===== config.mk =====
export PLATFORM = asap7
export DESIGN_NAME = tmr_fault_monitor
export DESIGN_NICKNAME = d
export VERILOG_FILES = /design/src/rtl/tmr_pkg.sv /design/src/rtl/tmr_classifier.sv /design/src/rtl/tmr_fault_monitor.sv
export SDC_FILE = /design/constraint.sdc
export NUM_CORES = 1
export LEC_CHECK = 0
export BUFFER_PORTS_ARGS = -buffer_cell BUFx2_ASAP7_75t_R
export CAP_MARGIN = 20
export CORE_MARGIN = 0.75
export CORE_UTILIZATION = 47
export CORNER = WC
export CTS_CLUSTER_DIAMETER = 8
export DETAILED_ROUTE_END_ITERATION = 8
export PLACE_DENSITY_LB_ADDON = 0.05
export SLEW_MARGIN = 0
export SYNTH_ARGS = -nofsm -noshare
export SYNTH_HDL_FRONTEND = slang
export SYNTH_HIERARCHICAL = 1
export SYNTH_MINIMUM_KEEP_SIZE = 0
export SYNTH_SLANG_ARGS = --single-unit

===== constraint.sdc =====
# times in ps, capacitances in fF
create_clock -name clk -period 580 [get_ports clk]
set_input_delay 58 -clock clk [delete_from_list [all_inputs] [get_ports clk]]
set_output_delay 58 -clock clk [all_outputs]
set_load 1 [all_outputs]

===== src/rtl/tmr_pkg.sv =====
// Shared types and constants for the TMR fault monitor and its classifier.
package tmr_pkg;

    // Width of the triplicated register being observed.
    localparam int TMR_WIDTH = 32;

    // Event code: 0 means all three replicas disagree, otherwise the faulty replica index.
    typedef enum logic [1:0] {
        FC_UNCORR = 2'd0,
        FC_R1     = 2'd1,
        FC_R2     = 2'd2,
        FC_R3     = 2'd3
    } fault_code_t;

    // Event holding register state: empty, or holding an unacknowledged event.
    typedef enum logic {
        IDLE = 1'b0,
        HOLD = 1'b1
    } mon_state_t;

endpackage


===== src/rtl/tmr_classifier.sv =====
// Purely combinational majority voter and disagreement classifier for three replicas.
module tmr_classifier
    import tmr_pkg::*;
#(
    parameter int width = TMR_WIDTH
) (
    input  logic [width-1:0] q1_i,
    input  logic [width-1:0] q2_i,
    input  logic [width-1:0] q3_i,
    output logic [width-1:0] voted_o,
    output logic             faultDetected_o,
    output fault_code_t      faultCode_o
);

    logic eq12;
    logic eq13;
    logic eq23;

    assign voted_o = (q1_i & q2_i) | (q1_i & q3_i) | (q2_i & q3_i);
    assign eq12    = (q1_i == q2_i);
    assign eq13    = (q1_i == q3_i);
    assign eq23    = (q2_i == q3_i);

    // The odd replica out is the one absent from the single agreeing pair; no pair at all is uncorrectable.
    always_comb begin
        faultDetected_o = 1'b1;
        faultCode_o     = FC_UNCORR;
        if (eq12 && eq13) begin
            faultDetected_o = 1'b0;
        end else if (eq12) begin
            faultCode_o = FC_R3;
        end else if (eq13) begin
            faultCode_o = FC_R2;
        end else if (eq23) begin
            faultCode_o = FC_R1;
        end
    end

endmodule


===== src/rtl/tmr_fault_monitor.sv =====
// Observation end of a triplicated register: votes, classifies faults, counts them
// and reports each fault event through a one-entry valid/ready holding register.
module tmr_fault_monitor
    import tmr_pkg::*;
#(
    parameter int width     = TMR_WIDTH,
    parameter int cnt_width = 8
) (
    input  logic                 clk,
    input  logic                 rst,
    input  logic [width-1:0]     q_1,
    input  logic [width-1:0]     q_2,
    input  logic [width-1:0]     q_3,
    input  logic                 sample_en,
    input  logic                 clr_counts,
    output logic [width-1:0]     voted_q,
    output logic                 evt_valid,
    input  logic                 evt_ready,
    output logic [1:0]           evt_code,
    output logic [width-1:0]     evt_value,
    output logic [cnt_width-1:0] err_cnt_1,
    output logic [cnt_width-1:0] err_cnt_2,
    output logic [cnt_width-1:0] err_cnt_3,
    output logic [cnt_width-1:0] drop_cnt,
    output logic                 uncorrectable
);

    localparam logic [cnt_width-1:0] CntMax = '1;
    localparam logic [cnt_width-1:0] CntOne = 1;

    logic        faultDetected;
    fault_code_t faultCode;
    logic        sampledFault;

    mon_state_t       state_q;
    logic             evtValid_q;
    fault_code_t      evtCode_q;
    logic [width-1:0] evtValue_q;

    logic [cnt_width-1:0] errCnt1_q, errCnt1_d;
    logic [cnt_width-1:0] errCnt2_q, errCnt2_d;
    logic [cnt_width-1:0] errCnt3_q, errCnt3_d;
    logic [cnt_width-1:0] dropCnt_q, dropCnt_d;
    logic                 uncorr_q,  uncorr_d;

    tmr_classifier #(
        .width(width)
    ) uClassifier (
        .q1_i            (q_1),
        .q2_i            (q_2),
        .q3_i            (q_3),
        .voted_o         (voted_q),
        .faultDetected_o (faultDetected),
        .faultCode_o     (faultCode)
    );

    assign sampledFault = sample_en && faultDetected;

    // Next counter values: saturating increments per fault class, with a clear request overriding everything.
    always_comb begin
        errCnt1_d = errCnt1_q;
        errCnt2_d = errCnt2_q;
        errCnt3_d = errCnt3_q;
        dropCnt_d = dropCnt_q;
        uncorr_d  = uncorr_q;
        if (sampledFault) begin
            case (faultCode)
                FC_R1:     if (errCnt1_q != CntMax) errCnt1_d = errCnt1_q + CntOne;
                FC_R2:     if (errCnt2_q != CntMax) errCnt2_d = errCnt2_q + CntOne;
                FC_R3:     if (errCnt3_q != CntMax) errCnt3_d = errCnt3_q + CntOne;
                default:   uncorr_d = 1'b1;
            endcase
            if (state_q == HOLD && !evt_ready && dropCnt_q != CntMax) begin
                dropCnt_d = dropCnt_q + CntOne;
            end
        end
        if (clr_counts) begin
            errCnt1_d = '0;
            errCnt2_d = '0;
            errCnt3_d = '0;
            dropCnt_d = '0;
            uncorr_d  = 1'b0;
        end
    end

    // Counter and sticky-flag registers.
    always_ff @(posedge clk or posedge rst) begin
        if (rst) begin
            errCnt1_q <= '0;
            errCnt2_q <= '0;
            errCnt3_q <= '0;
            dropCnt_q <= '0;
            uncorr_q  <= 1'b0;
        end else begin
            errCnt1_q <= errCnt1_d;
            errCnt2_q <= errCnt2_d;
            errCnt3_q <= errCnt3_d;
            dropCnt_q <= dropCnt_d;
            uncorr_q  <= uncorr_d;
        end
    end

    // Event holding FSM: a handshake with a coincident new fault reloads in place so back-to-back events are kept.
    always_ff @(posedge clk or posedge rst) begin
        if (rst) begin
            state_q    <= IDLE;
            evtValid_q <= 1'b0;
            evtCode_q  <= FC_UNCORR;
            evtValue_q <= '0;
        end else begin
            case (state_q)
                IDLE: begin
                    if (sampledFault) begin
                        state_q    <= HOLD;
                        evtValid_q <= 1'b1;
                        evtCode_q  <= faultCode;
                        evtValue_q <= voted_q;
                    end
                end
                HOLD: begin
                    if (evt_ready) begin
                        if (sampledFault) begin
                            evtCode_q  <= faultCode;
                            evtValue_q <= voted_q;
                        end else begin
                            state_q    <= IDLE;
                            evtValid_q <= 1'b0;
                        end
                    end
                end
                default: begin
                    state_q    <= IDLE;
                    evtValid_q <= 1'b0;
                end
            endcase
        end
    end

    assign evt_valid     = evtValid_q;
    assign evt_code      = evtCode_q;
    assign evt_value     = evtValue_q;
    assign err_cnt_1     = errCnt1_q;
    assign err_cnt_2     = errCnt2_q;
    assign err_cnt_3     = errCnt3_q;
    assign drop_cnt      = dropCnt_q;
    assign uncorrectable = uncorr_q;

endmodule


# Word level (Yosys, flattened, before mapping)
# Cells that the tools add are included.
[totals]
ff_bits = 69
latchBits = 0
ramBits = 0
mem_bits_ro = 0
output_inout_bits = 100
memories = 0
[classes]
addsub = 4
n_mul = 0
div_mod_pow = 0
order_cmp = 0
eq_ne = 14
shifts = 0
n_mux = 36
bitwise_logic = 6
reduce_logical = 20
[ops]
columns = ["cell", "count"]
rows = [
  ["2-to-1 mux 8 bit", 15],
  ["AND 32 bit", 3],
  ["== test 32 bit", 3],
  ["2-to-1 mux 32 bit", 2],
  ["bitwise OR 32 bit", 2],
  ["one-hot mux 32 bit (2 select lines)", 1],
  ["adder 8 x 1 -> 8 bit (second input constant)", 4],
  ["inequality test 8 bit (second input constant)", 4],
  ["nonzero test 2 bit", 8],
  ["AND reduction 3 bit", 4],
  ["2-to-1 mux 1 bit", 10],
  ["2-to-1 mux 2 bit", 5],
  ["inequality test 2 bit (second input constant)", 3],
  ["== test 2 bit (second input constant)", 2],
  ["logical AND 1 bit", 4],
  ["one-hot mux 1 bit (2 select lines)", 2],
  ["one-hot mux 2 bit (2 select lines)", 1],
  ["AND reduction 2 bit", 2],
  ["OR reduction 3 bit", 1],
  ["== test 2 x 1 -> 1 bit (second input constant)", 1],
  ["inequality test 2 x 1 -> 1 bit (second input constant)", 1],
  ["logical NOT 1 bit", 1],
  ["NOT 1 bit", 1],
]

# Longest topological paths before layout
# Gate-level depths: netlist (run 1).
[depth]
depth_word = 10
ltp_mapped = 11
depth_no_buf = 9

# By module
# The synthesis (run 1) kept the hierarchy.
[modules_own_cells]
columns = ["mod", "n_inst", "cells_each", "area_per_inst_um2", "seq_area_each_um2"]
rows = [
  ["tmr_fault_monitor", 1, 360, 50.884, 26.157],
  ["tmr_classifier", 1, 162, 23.299, 0.000],
]

# Worst setup path before layout (run 1)
# No wires, ideal clock.
[synth_path]
kind = "in2reg"
startpoint = "input port q_2[25]"
endpoint = "register errCnt1_q[6] (netlist: err_cnt_1[6])"
setup_time_ps = 34.5
t_arrival_ps = 531.1
required_time_ps = 545.5
setup_slack_ps = 14.4
path_stages = 11
path_buffers = 2
path_cell_list = "XNOR2x1 > AND4x1 > AND5x1 > AND4x2 > OA21x2 > BUFx3 > AND3x1 > AND4x1 > BUFx2 > AND4x1 > AO21x1"
[synth_via]
elab_chain_len = 8
[synth_lines]
columns = ["element", "line_no", "rtl"]
rows = [
  ["start, declared", "tmr_fault_monitor.sv:12", "input logic [width-1:0] q_2,"],
  ["== test 32 bit", "tmr_classifier.sv:22", "assign eq23 = (q2_i == q3_i);"],
  ["2-to-1 mux 1 bit", "tmr_classifier.sv:34", "end else if (eq23) begin"],
  ["2-to-1 mux 2 bit", "tmr_classifier.sv:32", "end else if (eq13) begin"],
  ["2-to-1 mux 2 bit", "tmr_classifier.sv:30", "end else if (eq12) begin"],
  ["2-to-1 mux 2 bit (*)", "tmr_classifier.sv:28", "if (eq12 && eq13) begin"],
  ["net faultCode[0]", "tmr_fault_monitor.sv:32", "fault_code_t faultCode;"],
  ["== test 2 x 1 -> 1 bit (*)", "tmr_fault_monitor.sv:67", "case (faultCode)"],
  ["nonzero test 2 bit (no line) (*)", "-", ""],
  ["AND reduction 3 bit (no line) (*)", "-", ""],
  ["end signal, assigned", "tmr_fault_monitor.sv:95", "errCnt1_q <= errCnt1_d;"],
  ["end, declared", "tmr_fault_monitor.sv:40", "logic [cnt_width-1:0] errCnt1_q, errCnt1_d;"],
]
# Mark *: on every way through the listed nets, which the timed path passes. The rest lies on a longest branch.
# A chain may end at the register's enable or synchronous reset.

# Final worst setup path (run 1)
# Same ends and word-level chain as after synthesis.

==> results of run 1 <==
-- cell families (layout without fill, tap and decap cells) --
kind of cell,Yosys count,in the layout
simple gates,144,144
fa+ha+maj,32,32
xor+xnor,100,100
other cells,1,69
flops,69,69
buf+inv,94,310
compound gates,82,82
-- worst max-delay path by stage --
stage,from,to,cells after the start
floorplan,q_2[25],err_cnt_1[6],11
global placement,q_2[25],err_cnt_1[6],10
detailed placement,q_2[25],err_cnt_1[6],10
CTS,q_2[25],err_cnt_1[6],10
global route,q_1[25],err_cnt_1[3],10
finish,q_2[25],err_cnt_1[6],10
-- layout make-up --
class,instances,area share [%]
Sequential cell,69,27.2
Tap cell,92,2.79
Timing Repair Buffer,221,17.0
Inverter,73,3.35
Multi-Input combinational cell,358,44.7
Clock buffer,14,1.71
Tie cell,69,3.13
Clock inverter,2,0.167
-- registers in the layout (all words and copies together) (netlist names) --
signal and cells:
evt_valid 1, state_q 1, err_cnt_2 8, drop_cnt 8, evt_code 2, err_cnt_3 8, evt_value 32, err_cnt_1 8
uncorrectable 1
-- critical path: cells and delay by family --
kind,cells,cell delay (ps)
simple gates,6,356
compound gates,2,74
xor+xnor,1,38
buf+inv,1,30
-- per-stage QoR --
| step | cells | hold WS [ps] | setup TNS (ps) | instance area [sq um] |
|---|---|---|---|---|
| floorplan | 590 | 81.3 | 0 | 77.2 |
| global placement | 882 | 88.6 | -0.625 | 94.5 |
| detailed placement | 882 | 89.2 | -62.5 | 94.5 |
| CTS | 898 | 6.25 | 0 | 96.3 |
| global route | 898 | 6.69 | 0 | 96.3 |
| finish | 898 | 8.41 | 0 | 96.3 |
-- cells in the mapped netlist (7+ instances only) --
master and number:
MAJx2 32, XNOR2x2 95, INVx1 73, BUFx2 14, AND2x2 7, NOR2x1 12, DFFASRHQNx1 69, OAI21x1 7
AND4x1 28, OA21x2 43, OR3x1 9, NAND2x1 42, AND3x1 13, OR4x1 10, OA211x2 8, AO21x1 14
-- where the power goes --
group          switching [uW]  internal [uW]  total (uW)
clock                    39.3           41.4        80.7
combinational            40.5           54.8        96.1
sequential               6.60           90.2        97.0
-- per-layer routing --
metal	vias up	GRT usage, %
M6	0	0
M2	3144	21.1
M3	403	22.1
M5	0	4.14
M4	120	6.34
M7	-	0
M1	2222	-
==> results.json, run 1 <==
{
  "ys_top_cells_by_area": "DFFASRHQNx1, XNOR2x2, OA21x2, MAJx2, NAND2x1",
  "total_power_uw": 274,
  "reg2regPathDepth": 4,
  "wl_m4_um": 223,
  "root_buffer": "BUFx4",
  "fin_skew_ps": 5.42,
  "path_cells": "BUFx2, XNOR2x1, AND4x1, AND5x1, AND4x2, OA21x2, AND3x1, AND4x1, AND4x1, AO21x1",
  "r2r_slack_ps": 180,
  "tightest_slew_ps": 257,
  "setup_viol": 0,
  "start_util_pct": 47.7,
  "cts_sinks": 69,
  "cellLeakagePower_uw": 0.991,
  "crit_arrival_ps": 559,
  "area_delta_synth_final_pct": 29.8,
  "synthDistinctLibCells": 32,
  "cts_resized": 0,
  "drv_cap": 0,
  "yosys.area_share.simple_pct": 18.8,
  "synth_xor_area_share_pct": 21.7,
  "final_cell_mix": "BUFx2, XNOR2x2, INVx1",
  "fill_cells": 878,
  "grt_overflow": 0,
  "path_clk_slew_ps": 34,
  "async_flop_share_pct": 100,
  "cp.required_ps": 641,
  "drc": 0,
  "post-route-period-util_pct": 85.8,
  "min_period_ps": 498,
  "m3_length_um": 854,
  "hold_end": "uncorrectable",
  "crit_path_max_incr_delay_ps": 77,
  "synth_comb_area_leader": "XOR/XNOR gates",
  "min_from": "clr_counts",
  "reg2reg_from": "err_cnt_1[3]",
  "finalMaxSlewViolations": 0,
  "worst_hold_path_type": "input pin to register",
  "cts_buffer_depth": 2,
  "highest_layer": "M5",
  "dpl_worst_slack_ps": -10.6,
  "rows": 46,
  "synthFlopType": "DFFASRHQNx1",
  "track_usage_pct": 10.9,
  "netlist_area_sq_um": 74.2,
  "synth_largest_area_cell": "DFFASRHQNx1",
  "final_common_cell": "BUFx2",
  "ys_warn_count": 33,
  "multi_input_area_sq_um": 43.1,
  "criticalPathCategory": "input pin to register",
  "crit_top_cell": "AND4x1",
  "wl_per_cell_um": 1.95,
  "drtIter0Drc": 97,
  "die_w_um": 14.1,
  "wl_um": 1750,
  "cts_made_buffers": 9,
  "synth_compound_area_share_pct": 11.9,
  "power_density_nw_per_um2": 2840,
  "synth_top_area_share_pct": 35.3,
  "grt_pass1_wl_um": 2700,
  "drtPass1Iterations": 4,
  "ant_nets": 0,
  "start_kind": "input pin",
  "wl_m2_um": 576,
  "tritoncts": "done",
  "max_freq_ghz": 2.01,
  "grt_max_degree": 53,
  "endpoint_kind": "register",
  "hpwl_um": 1460,
  "ir_drop_uv": 1270,
  "crit_slowest_cell": "AND4x1",
  "yosys.area_share.adder_pct": 5.66,
  "regArea_sq_um": 26.2,
  "final_util_pct": 61.9,
  "coreArea_sq_um": 156,
  "status": "finished clean",
  "diodes": 0,
  "vias_per_cell": 6.56,
  "cts_hold_buffers": 0,
  "cts_setup_buffers": 0,
  "drive_gt1_share_pct": 53.6,
  "io_pins": 201,
  "nets": 902,
  "rsz0062_at_grt": "false",
  "chipHeight_um": 14.1,
  "dr_total_vias": 5889,
  "critPathMaxFanout": 6,
  "place_congestion": 0.584,
  "clk_latency_ps": 92,
  "grt_pass1_vias": 5716,
  "synth_cells": 522,
  "yosys_register_bits": 69,
  "min_path_cells": 2,
  "postSynthAreaPerCell_sq_um": 0.142,
  "hold_viol_final": 0,
  "ctsHtreeMaxLevel": 3,
  "maxSlewHeadroom_pct": 19.7,
  "rr_endpoint": "err_cnt_1[0]",
  "portBuffers": 200,
  "seq_area_frac_synth_pct": 35.3,
  "die-area_sq_um": 198,
  "setup_slack_ps": 82.5
}
Power figures use the tool's default switching activity.
==> run 2, diff against run 1 <==
--- a/config.mk
+++ b/config.mk
@@ -7,2 +7,3 @@
 export LEC_CHECK = 0
+export ABC_AREA = 1
 export BUFFER_PORTS_ARGS = -buffer_cell BUFx2_ASAP7_75t_R
@@ -10,3 +11,3 @@
 export CORE_MARGIN = 0.75
-export CORE_UTILIZATION = 47
+export CORE_UTILIZATION = 49
 export CORNER = WC
==> constraint.sdc (replaced) <==
# times in ps, capacitances in fF
create_clock -name clk -period 580 [get_ports clk]
set_input_delay 116 -clock clk [delete_from_list [all_inputs] [get_ports clk]]
set_output_delay 116 -clock clk [all_outputs]
set_load 1 [all_outputs]
==> results.json, run 2 <==
{
  "vias_per_cell": 5.99,
  "cp.required_ps": 640,
  "cts_buffer_depth": 2,
  "wl_per_cell_um": 1.68,
  "async_flop_share_pct": 100,
  "yosys_register_bits": 69,
  "portBuffers": 200,
  "cellLeakagePower_uw": 1.17,
  "grt_overflow": 0,
  "synth_cells": 653,
  "fin_skew_ps": 5.96,
  "yosys.area_share.simple_pct": 28.4,
  "ant_nets": 0,
  "seq_power_share_pct": 32.3,
  "tightest_slew_ps": 206,
  "seq_area_frac_synth_pct": 30.3,
  "synth_xor_area_share_pct": 18.0,
  "postSynthAreaPerCell_sq_um": 0.132,
  "crit_buf_inv": 2,
  "yosysMostFrequentCell": "NOR2x1",
  "place_congestion": 0.567,
  "start_kind": "input pin",
  "tritoncts": "done",
  "rsz0062_at_grt": "false",
  "synth_commonest_cells": "NOR2x1, INVx1, NAND2x1",
  "finalNonFillerCells": 1103,
  "status": "finished clean",
  "synth_compound_area_share_pct": 12.5,
  "drtPass1Iterations": 2,
  "cts_made_buffers": 9,
  "fill_cells": 990,
  "ys_warn_count": 33,
  "root_buffer": "BUFx4",
  "coreArea_sq_um": 171,
  "cts_sinks": 69,
  "maxSlewHeadroom_pct": 35.8,
  "chipHeight_um": 14.8,
  "drtIter0Drc": 79,
  "critPathMaxFanout": 6,
  "crit_slowest_cell": "BUFx2",
  "setup_slack_ps": 76.1,
  "r2r_slack_ps": 177,
  "hold_viol_final": 0,
  "dp_cells": 1087,
  "reg2reg_from": "err_cnt_2[0]",
  "crit_start": "q_1[29]",
  "finalMaxSlewViolations": 0,
  "crit_arrival_ps": 564,
  "clk_latency_ps": 93,
  "ctsHtreeMaxLevel": 3,
  "power_density_nw_per_um2": 2560,
  "intPower_uw": 189,
  "power_frac_comb_pct": 39.4,
  "grt_max_degree": 44,
  "dr_total_vias": 6608,
  "p_clk_share_pct": 28.4,
  "worst_hold_path_type": "input pin to register",
  "rr_endpoint": "err_cnt_2[7]",
  "grt_pass1_vias": 6767,
  "nets": 1103,
  "path_delay_family": "simple AND/OR/NAND/NOR gates",
  "yosys.area_share.adder_pct": 4.86,
  "hpwl_um": 1580,
  "ir_drop_uv": 959,
  "final_cell_mix": "BUFx2, NOR2x1, INVx1",
  "grt_pass1_wl_um": 2970,
  "synthFlopType": "DFFASRHQNx1",
  "drc": 0,
  "endpoint_kind": "register",
  "path_cells": "BUFx2, XOR2x2, NOR2x1, NAND2x1, NOR2x1, NAND2x2, NOR2x2, XOR2x1, NAND2x1, NOR2x1, OAI21x1, BUFx2, NAND2x1, AOI21x1",
  "synth_top_area_share_pct": 30.3,
  "post-route-period-util_pct": 86.9,
  "netlist_area_sq_um": 86.3,
  "start_util_pct": 50.4,
  "drv_cap": 0,
  "setup_viol": 0,
  "synth_largest_area_cell": "DFFASRHQNx1",
  "area_delta_synth_final_pct": 32.2,
  "diodes": 0,
  "dpl_worst_slack_ps": -29.7,
  "cts_hold_buffers": 0,
  "cts_setup_buffers": 0,
  "reg2regPathDepth": 6,
  "die-area_sq_um": 218,
  "io_pins": 201,
  "ys_top_cells_by_area": "DFFASRHQNx1, NOR2x1, XOR2x2, NAND2x1, OAI21x1",
  "synthDistinctLibCells": 29,
  "largest_reg_flops": 32,
  "worst-path-stages": 14,
  "crit_path_max_incr_delay_ps": 56,
  "rows": 48,
  "min_from": "evt_ready",
  "track_usage_pct": 10.7,
  "min_period_ps": 504,
  "p_switching_uw": 103,
  "wl_um": 1850,
  "max_freq_ghz": 1.98,
  "die_w_um": 14.8,
  "drive_gt1_share_pct": 45.7,
  "path_clk_slew_ps": 35,
  "cts_resized": 0,
  "endpoint": "err_cnt_2[7]",
  "final_common_cell": "BUFx2",
  "switching_share_pct": 35.1,
  "synth_comb_area_leader": "simple AND/OR/NAND/NOR gates",
  "criticalPathCategory": "input pin to register"
}
run 2: cell types whose count changed after synthesis, moves of 15 or more:
cell     previous run  this run
OA21x2             43         5
OAI21x1             7        39
AO21x1             14        39
NAND3x1             3        18
AND4x1             28         0
NAND2x1            42        76
NOR2x1             12       117
XNOR2x2            95        26
XOR2x2              0        58
run 2: worst min path at each step:
stage / depth (start not counted) / endpoint
detailed placement: 1 / err_cnt_1[7]
CTS: 3 / evt_valid
global route: 3 / evt_valid
global placement: 1 / err_cnt_1[7]
floorplan: 1 / err_cnt_1[7]
finish: 3 / evt_valid
run 2: layer usage:
metal | track usage (%) | vias up | routed length [um]
M1 | - | 2634 | -
M2 | 21.6 | 3472 | 648
M3 | 22.4 | 375 | 919
M4 | 4.11 | 127 | 178
M5 | 4.44 | 0 | 106
M6 | 0 | 0 | 0
M7 | 0 | - | 0
run 2: metrics by stage:
step | hold WS, ps | power (uW) | TNS [ps] | instance area (sq um) | utilization (%)
2_1_floorplan | 81.8 | 167 | 0 | 89.3 | -
3_3_place_gp | 85.3 | 210 | -624 | 112 | 65.5
3_5_place_dp | 85.5 | 212 | -731 | 112 | 65.5
4_1_cts | 50.9 | 294 | 0 | 114 | 66.6
5_1_grt | 46.4 | 305 | 0 | 114 | 66.6
6_report | 53.7 | 292 | 0 | 114 | 66.6
run 2: power groups by stage:
stage               registers, uW  clock network [uW]  logic [uW]
global route                 94.9                88.4         121
floorplan                    95.5                   0        71.4
global placement             96.3                   0         114
finish                       94.3                83.0         115
detailed placement           96.4                   0         116
CTS                          94.4                83.9         116
run 2: area by class of cell:
cell class              count  area, sq um  share of cell area (%)
clock buffers              12         1.53                    1.34
clock inverters             4        0.321                   0.281
inverters                  89         4.07                    3.56
multi-input cells         481         55.1                    48.3
flip-flops and latches     69         26.2                    22.9
well taps                  96         2.80                    2.45
tie cells                  69         3.02                    2.64
repair buffers            283         21.1                    18.5
run 2: logic make-up (layout without fill, tap and decap cells):
kind of cell,after synthesis,count (layout)
AO/OA/AOI/OAI,102,102
XOR/XNOR,96,96
adder cells (fa/ha/maj),32,32
buffers and inverters,102,388
flip-flops,69,69
other,1,69
AND/OR/NAND/NOR,251,251
run 2: worst min-delay path: stages:
cell and delay (ps):
BUFx2 21, AO21x1 26, NAND2x1 11
